--- config.mk ---
export PLATFORM = ihp-sg13g2
export DESIGN_NAME = final_adder_pipe
export DESIGN_NICKNAME = d
export VERILOG_FILES = /design/src/rtl/final_adder_pipe_pkg.sv /design/src/rtl/rca_w.sv /design/src/rtl/final_adder_pipe.sv
export SDC_FILE = /design/constraint.sdc
export NUM_CORES = 1
export LEC_CHECK = 0
export BUFFER_PORTS_ARGS = -buffer_cell sg13g2_buf_4
export CAP_MARGIN = 20
export CORE_MARGIN = 18
export CORE_UTILIZATION = 55
export CTS_CLUSTER_SIZE = 6
export DETAILED_ROUTE_END_ITERATION = 8
export MAX_ROUTING_LAYER = Metal4
export PLACE_DENSITY = 0.9
export SETUP_SLACK_MARGIN = 0.02
export SYNTH_ARGS = -nofsm -noshare
export SYNTH_HDL_FRONTEND = slang
export SYNTH_SLANG_ARGS = --single-unit
--- constraint.sdc ---
create_clock -name clk -period 2.2 [get_ports clk]
set_clock_uncertainty 0.1 [all_clocks]
set_input_delay 0.44 -clock clk [delete_from_list [all_inputs] [get_ports clk]]
set_output_delay 0.44 -clock clk [all_outputs]
set_load 0.02 [all_outputs]
--- src/rtl/final_adder_pipe_pkg.sv ---
// Shared constants and the full-adder counter cell for the multiplier's final adder.
package final_adder_pipe_pkg;

  localparam int unsigned W_DEFAULT = 8;
  localparam int unsigned OCC_W     = 2;

  // 3:2 counter cell: returns {carry, sum}.
  function automatic logic [1:0] fa_cell(input logic a, input logic b, input logic c);
    return {(a & b) | (a & c) | (b & c), a ^ b ^ c};
  endfunction

endpackage

--- src/rtl/rca_w.sv ---
// W-bit ripple-carry adder with carry-in and carry-out, one counter cell per bit.
module rca_w
  import final_adder_pipe_pkg::*;
#(
  parameter int unsigned W = W_DEFAULT
) (
  input  logic [W-1:0] a,
  input  logic [W-1:0] b,
  input  logic         cin,
  output logic [W-1:0] sum,
  output logic         cout
);

  logic [W:0] c;

  assign c[0] = cin;

  for (genvar i = 0; i < W; i++) begin : g_bit
    assign {c[i+1], sum[i]} = fa_cell(a[i], b[i], c[i]);
  end

  assign cout = c[W];

endmodule

--- src/rtl/final_adder_pipe.sv ---
// Two-stage pipelined final adder: low half in stage 1, high half plus carry in stage 2,
// with valid/ready flow control and an occupancy count.
module final_adder_pipe
  import final_adder_pipe_pkg::*;
#(
  parameter int unsigned W = W_DEFAULT
) (
  input  logic             clk,
  input  logic             rst,
  input  logic [2*W-1:0]   in_sum,
  input  logic [2*W-1:0]   in_carry,
  input  logic             in_valid,
  output logic             in_ready,
  output logic [2*W-1:0]   out_prod,
  output logic             out_ovf,
  output logic             out_valid,
  input  logic             out_ready,
  output logic [OCC_W-1:0] occupancy
);

  logic         s1_valid;
  logic [W-1:0] s1_lo;
  logic         s1_c;
  logic [W-1:0] s1_hi_sum;
  logic [W-1:0] s1_hi_carry;

  logic         s2_valid;
  logic [W-1:0] s2_lo;
  logic [W-1:0] s2_hi;
  logic         s2_ovf;

  logic [W-1:0] lo_sum;
  logic         lo_c;
  logic [W-1:0] hi_sum;
  logic         hi_c;

  logic s1_advance;
  logic s2_advance;
  logic in_xfer;

  rca_w #(.W(W)) u_rca_lo (
    .a    (in_sum[W-1:0]),
    .b    (in_carry[W-1:0]),
    .cin  (1'b0),
    .sum  (lo_sum),
    .cout (lo_c)
  );

  rca_w #(.W(W)) u_rca_hi (
    .a    (s1_hi_sum),
    .b    (s1_hi_carry),
    .cin  (s1_c),
    .sum  (hi_sum),
    .cout (hi_c)
  );

  // A stage advances when its successor is empty or draining this cycle.
  assign s2_advance = !s2_valid || out_ready;
  assign s1_advance = s2_advance;
  assign in_ready   = !rst && (!s1_valid || s1_advance);
  assign in_xfer    = in_valid && in_ready;

  always_ff @(posedge clk or posedge rst) begin
    if (rst) begin
      s1_valid    <= 1'b0;
      s1_lo       <= '0;
      s1_c        <= 1'b0;
      s1_hi_sum   <= '0;
      s1_hi_carry <= '0;
      s2_valid    <= 1'b0;
      s2_lo       <= '0;
      s2_hi       <= '0;
      s2_ovf      <= 1'b0;
    end else begin
      if (in_ready) begin
        s1_valid <= in_valid;
      end
      if (in_xfer) begin
        s1_lo       <= lo_sum;
        s1_c        <= lo_c;
        s1_hi_sum   <= in_sum[2*W-1:W];
        s1_hi_carry <= in_carry[2*W-1:W];
      end
      if (s2_advance) begin
        s2_valid <= s1_valid;
      end
      // Bubbles leave the data registers untouched.
      if (s2_advance && s1_valid) begin
        s2_lo  <= s1_lo;
        s2_hi  <= hi_sum;
        s2_ovf <= hi_c;
      end
    end
  end

  assign out_valid = s2_valid;
  assign out_prod  = {s2_hi, s2_lo};
  assign out_ovf   = s2_ovf;
  assign occupancy = OCC_W'(s1_valid) + OCC_W'(s2_valid);

endmodule

==> metrics.csv, run 1 <==
metric,value,unit
status,"complete, no violations",
dp_hpwl,5920,um
finalNetCount,341,
ctsHoldBuffers,0,
hold_path_depth,2,
pre_cts_ws,0.451,ns
worstHoldEndpoint,s1_lo[3],
drive_above_1_share,21.8,%
r2r-end,s1_hi_sum[6],
core_area,7190,um^2
hold_class,reg2reg,
r2r_start,out_valid,
cts_inserted_buffers,9,
ys_top_cells_by_area,"dfrbpq_1, mux2_1, xnor2_1",
grt-ovfl-total,0,
yosys_register_bits,44,
fillerInstances,304,
cts_setup_buffers,0,
first_iter_violations,99,
start_util,57.7,%
routed_wirelength,7450,um
hold_start,s1_lo[3],
holdWs,0.186,ns
dieArea,15100,um^2
drcViolationCount,0,
first_pass_iters,4,
vias,1810,
clk_latency,0.22,ns
avgRoutedWirePerCell,24.3,um
setup_viol,0,
fin_crit_sh,71.1,%
tightestPinTransition,0.225,ns
wl_metal3,2820,um
fp.dieH,123,um
fmax,0.639,GHz
ios,57,
synth.distinct_cells,24,
netlist_top_cells_count,"dfrbpq_1, nand2_1, mux2_1",
endpoint_kind,output port,
die_w,123,um
worst_slew_margin_rel,91.0,%
syn_to_final_growth,24.7,%
cts_tree,built,
floorplan.rows,22,
max_cap_violations,0,
required,1.66,ns
synth_nets,265,
power_density,493,nW/um^2
grt_usage,9.84,%
grt_pass1_vias,1900,
finalHoldViolCount,0,
grt_max_degree,9,
worstSetupStartpointType,input pin,
synth_top_cell_area_share,52.0,%
r2r_cells,7,
yosys.area.top_type,dfrbpq_1,
worstSetupPathType,in2out,
cts_max_path_buffers,2,
n_antenna_cell,0,
ant_nets,0,
yosysMostFrequentCell,dfrbpq_1,
htreeDepth,3,
yosysSeqAreaShare,52.0,%
yosysWarnings,1,
cp.arrival,1.03,ns
synth_cells,229,
regArea,2160,um^2
rrSetupSlack,0.77,ns
gp_congestion,0.605,
clock_sinks,44,
slew_viol_final,0,
path_clk_slew,0.04,ns
drt-metal2-wl,4360,um
via_per_inst,5.90,
ir_drop,0.00548,V
dr_wl_metal4,262,um
grt_setup_unrepaired,false,
tns,0,ns
clockRootBuffer,buf_4,
path_max_fanout,4,
min_period,1.57,ns
synth-main-ff-cell,dfrbpq_1,
portBuffers,56,
antenna_found_initial,0,
leakagePower,168,nW
fin_area,5170,um^2
place_area,5020,um^2
avgSynthCellArea,18.1,um^2
fin_ws,0.635,ns
grt_pass1_wl,12100,um
taps,0,
post_cts_resized,0,
fanout_violations,0,
power,2.55,mW
synth_area,4140,um^2
multi_input_area,1880,um^2
cell usage in the layout, fill, tap and decap left out, drive strengths merged, types with 9 or more instances in the layout:
master / n
nor2: 17
mux2: 25
inv: 15
xnor2: 22
nand2: 34
o21ai: 23
buf: 80
xor2: 9
dfrbpq: 44
a21oi: 10
worst max path at each step:
stage | to | cells past startpoint | slack, ns | start
5_1_grt | in_ready | 6 | 0.58 | out_ready
2_1_floorplan | s1_lo[7] | 7 | 0.67 | in_carry[0]
3_5_place_dp | s1_lo[7] | 8 | 0.45 | in_carry[0]
3_3_place_gp | s1_lo[7] | 8 | 0.51 | in_carry[0]
6_report | in_ready | 6 | 0.63 | out_ready
4_1_cts | in_ready | 6 | 0.63 | out_ready
report_power, final:
part | internal [mW] | total (mW) | switching (mW)
Clock | 0.156 | 0.325 | 0.170
Sequential | 1.39 | 1.51 | 0.118
Combinational | 0.374 | 0.713 | 0.339
registers in the layout, summed over array words and instances, names as in the netlist:
signal / count
s1_hi_carry: 8
s1_hi_sum: 8
s1_lo: 8
s2_hi: 8
s2_lo: 8
out_ovf: 1
out_valid: 1
s1_c: 1
s1_valid: 1
cell type report:
| class | instances | share of cell area [%] |
|---|---|---|
| sequential | 44 | 41.7 |
| timing repair buffer | 71 | 17.8 |
| multi-input combinational | 168 | 36.4 |
| clock inverter | 4 | 0.421 |
| clock buffer | 9 | 2.53 |
| inverter | 11 | 1.16 |
worst max-delay path, stage by stage:
cell	delay, ns
buf_4	0.06
nand2b_1	0.08
inv_1	0.05
a21oi_1	0.11
buf_1	0.14
buf_4	0.13
logic make-up after synthesis:
| group | synth area share [%] |
|---|---|
| AO/OA/AOI/OAI | 9.72 |
| XOR/XNOR | 10.9 |
| buffers and inverters | 2.63 |
| flip-flops | 52.0 |
| multiplexers | 10.9 |
| AND/OR/NAND/NOR | 13.8 |
metrics by stage:
| step | cells | util (%) |
|---|---|---|
| after detailed placement | 294 | 69.8 |
| after global routing | 307 | 71.9 |
| after floorplan | 229 | - |
| after global placement | 294 | 69.8 |
| after CTS | 307 | 71.9 |
| final | 307 | 71.9 |
metal layers:
layer   global-route usage (%)  share of wire (%)  vias to the layer above
Metal5                       -                  0                        -
Metal3                    9.37                 38                       45
Metal1                       -                  -                      972
Metal4                       0                3.5                        0
Metal2                    20.3                 59                      793
Note: power is estimated with default switching activity, not from simulation.
==> inputs of run 2 (changes only) <==
- ABC_AREA: not set -> 1
- CORE_UTILIZATION: 55 -> 49
- PLACE_DENSITY: 0.9 -> 0.86
- clock period: 2.2 -> 1.3 ns (I/O delays scaled with it)
==> metrics.csv, run 2 <==
metric,value,unit,change
yosysMostFrequentCell,dfrbpq_1,,
hold_path_depth,3,,+1
max_cap_violations,0,,unchanged
required,1.30,ns,-0.36 ns
clock_sinks,44,,unchanged
final_cell_mix,"buf_4, dfrbpq_1, buf_1",,
r2r_cells,15,,+8
multi_input_area,1630,um^2,-13%
pre_cts_ws,-0.209,ns,-0.660 ns
power_density,797,nW/um^2,+62%
fanout_violations,0,,unchanged
fp.dieH,126,um,+2.5%
grt_pass1_wl,11200,um,-7.1%
finalNetCount,379,,+11%
finalHoldViolCount,0,,unchanged
worstHoldEndpoint,s1_hi_sum[0],,
floorplan.rows,23,,+4.5%
ir_drop,0.00623,V,+14%
synth_area,3960,um^2,-4.5%
worstSetupPathType,reg2reg,,
yosys_register_bits,44,,unchanged
cts_max_path_buffers,2,,unchanged
r2r_start,s1_c,,
fmax,0.665,GHz,
netlist_top_cells_count,"dfrbpq_1, nand2_1, nor2_1",,
drt-metal2-wl,4290,um,-1.7%
slowest_stage,dfrbpq_2,,
wl_metal3,2660,um,-5.6%
cts_inserted_buffers,9,,unchanged
vias,1805,,-0.28%
taps,0,,unchanged
path_max_fanout,2,,-2
synth-main-ff-cell,dfrbpq_1,,
critPathLaunch,s1_c,,
core_area,7760,um^2,+8.0%
tightestPinTransition,0.214,ns,-0.0112 ns
critical_path.most_common_cell,buf_1,,
fin_crit_sh,116,%,
avgSynthCellArea,16.8,um^2,-7.3%
grt_setup_unrepaired,true,,
r2r-end,s2_hi[4],,
path_clk_slew,0.04,ns,about the same
rrSetupSlack,-0.20,ns,-0.97 ns
synth_nets,272,,+2.6%
dp_hpwl,5640,um,-4.8%
crit_path_cell_trace,nand2_2 -> nand2_2 -> nand3_1 -> nand2_1 -> nand3_1 -> nand3_1 -> buf_1 -> buf_1 -> buf_1 -> buf_1 -> buf_1 -> buf_1 -> nand2_1 -> xnor2_1 -> a21oi_1,,
fin_ws,-0.204,ns,-0.839 ns
yosys.area.top_type,dfrbpq_1,,
clockRootBuffer,buf_4,,
setup_viol,4,,+4
portBuffers,56,,unchanged
min_period,1.50,ns,
cp.arrival,1.50,ns,+0.47 ns
endpoint_kind,flip-flop,,
dr_wl_metal4,176,um,-33%
clk_latency,0.22,ns,about the same
n_antenna_cell,0,,unchanged
dieArea,15800,um^2,+5.1%
cp_slowest_stage_delay,0.20,ns,+0.06 ns
routed_wirelength,7130,um,-4.3%
drcViolationCount,0,,unchanged
via_per_inst,5.23,,-11%
final_common_cell,buf_4,,
worst_slew_margin_rel,91.5,%,+0.45 points
worstSetupStartpointType,flip-flop,,
synth.distinct_cells,21,,-13%
grt_usage,8.93,%,-0.91 points
synth_top_cell_area_share,54.5,%,+2.5 points
regArea,2160,um^2,+0.25%
syn_to_final_growth,34.4,%,
first_pass_iters,4,,unchanged
slew_viol_final,0,,unchanged
yosysWarnings,1,,unchanged
avgRoutedWirePerCell,20.7,um,-15%
gp_congestion,0.586,,-3.3%
start_util,51.0,%,-6.7 points
hold_start,in_sum[8],,
cts_tree,built,,
leakagePower,199,nW,+19%
antenna_found_initial,0,,unchanged
ctsHoldBuffers,0,,unchanged
fillerInstances,341,,+12%
violations,setup timing,,
ios,57,,unchanged
hold_class,in2reg,,
first_iter_violations,79,,-20%
ant_nets,0,,unchanged
htreeDepth,3,,unchanged
drive_above_1_share,27.2,%,+5.4 points
die_w,126,um,+2.5%
ys_top_cells_by_area,"dfrbpq_1, mux2_1, nand2_1",,
tns,-0.516,ns,-0.516 ns
holdWs,0.109,ns,-0.0778 ns
grt_max_degree,9,,unchanged
grt_pass1_vias,1826,,-3.9%
synth_cells,236,,+3.1%
grt-ovfl-total,0,,unchanged
yosysSeqAreaShare,54.5,%,+2.5 points
status,finished with violations,,
-- run 2: cells by family (layout without fill, tap and decap cells) --
| kind of cell | Yosys count | after routing | share of synthesized area [%] |
|---|---|---|---|
| AOI/OAI and AO/OA | 33 | 33 | 7.84 |
| xor gates and xnor gates | 14 | 14 | 5.14 |
| buffers and inverters | 30 | 139 | 4.68 |
| DFF | 44 | 44 | 54.5 |
| muxes | 18 | 18 | 8.25 |
| and+or+nand+nor | 97 | 97 | 19.6 |
-- run 2: layout make-up --
type                    count  area share [%]
clock buffers               9            2.46
clock inverters             4           0.409
inverters                  24            2.90
multi-input cells         162            30.6
flip-flops and latches     44            40.6
repair buffers            102            23.0
-- run 2: worst max-delay path, delay by kind of cell (launching register included) --
family                    cells  cell delay, ns
buffers and inverters         6            0.41
xor gates and xnor gates      1            0.10
and+or+nand+nor               7            0.49
DFF                           1            0.20
AOI/OAI and AO/OA             1            0.07
-- run 2: repair_timing --
item                                   CTS  global route
endpoints found under the hold margin    0             0
setup endpoints to repair                4             8
gates resized for setup                  3             5
setup buffers                            2            10
pin swaps                                0             5
-- run 2: worst max-delay path by stage --
stage	end	slack (ns)	depth (start not counted)
floorplan	s1_lo[7]	-0.04	11
global placement	s1_lo[7]	-0.13	12
detailed placement	s1_lo[7]	-0.21	11
CTS	s2_hi[7]	-0.10	15
global route	s2_hi[7]	-0.36	15
finish	s2_hi[4]	-0.20	15
-- run 2: routing by layer --
metal	vias to the layer above	track usage, %	part of all wire, %
Metal5	-	-	0
Metal4	0	0	2.5
Metal3	32	8.68	37
Metal2	765	18.2	60
Metal1	1008	-	-
-- run 2: per-stage QoR --
step / power, mW / util [%] / cells / instance area [um^2]
floorplan: 3.09 / - / 236 / 3970
global placement: 3.61 / 64.8 / 320 / 5030
detailed placement: 3.66 / 64.8 / 320 / 5030
CTS: 4.23 / 67.1 / 335 / 5210
global route: 4.46 / 68.5 / 345 / 5320
finish: 4.24 / 68.5 / 345 / 5320
-- run 2: where the power goes --
part | internal (mW) | switching (mW)
Combinational | 0.645 | 0.580
Clock | 0.263 | 0.288
Sequential | 2.32 | 0.147
Total | 3.23 | 1.01
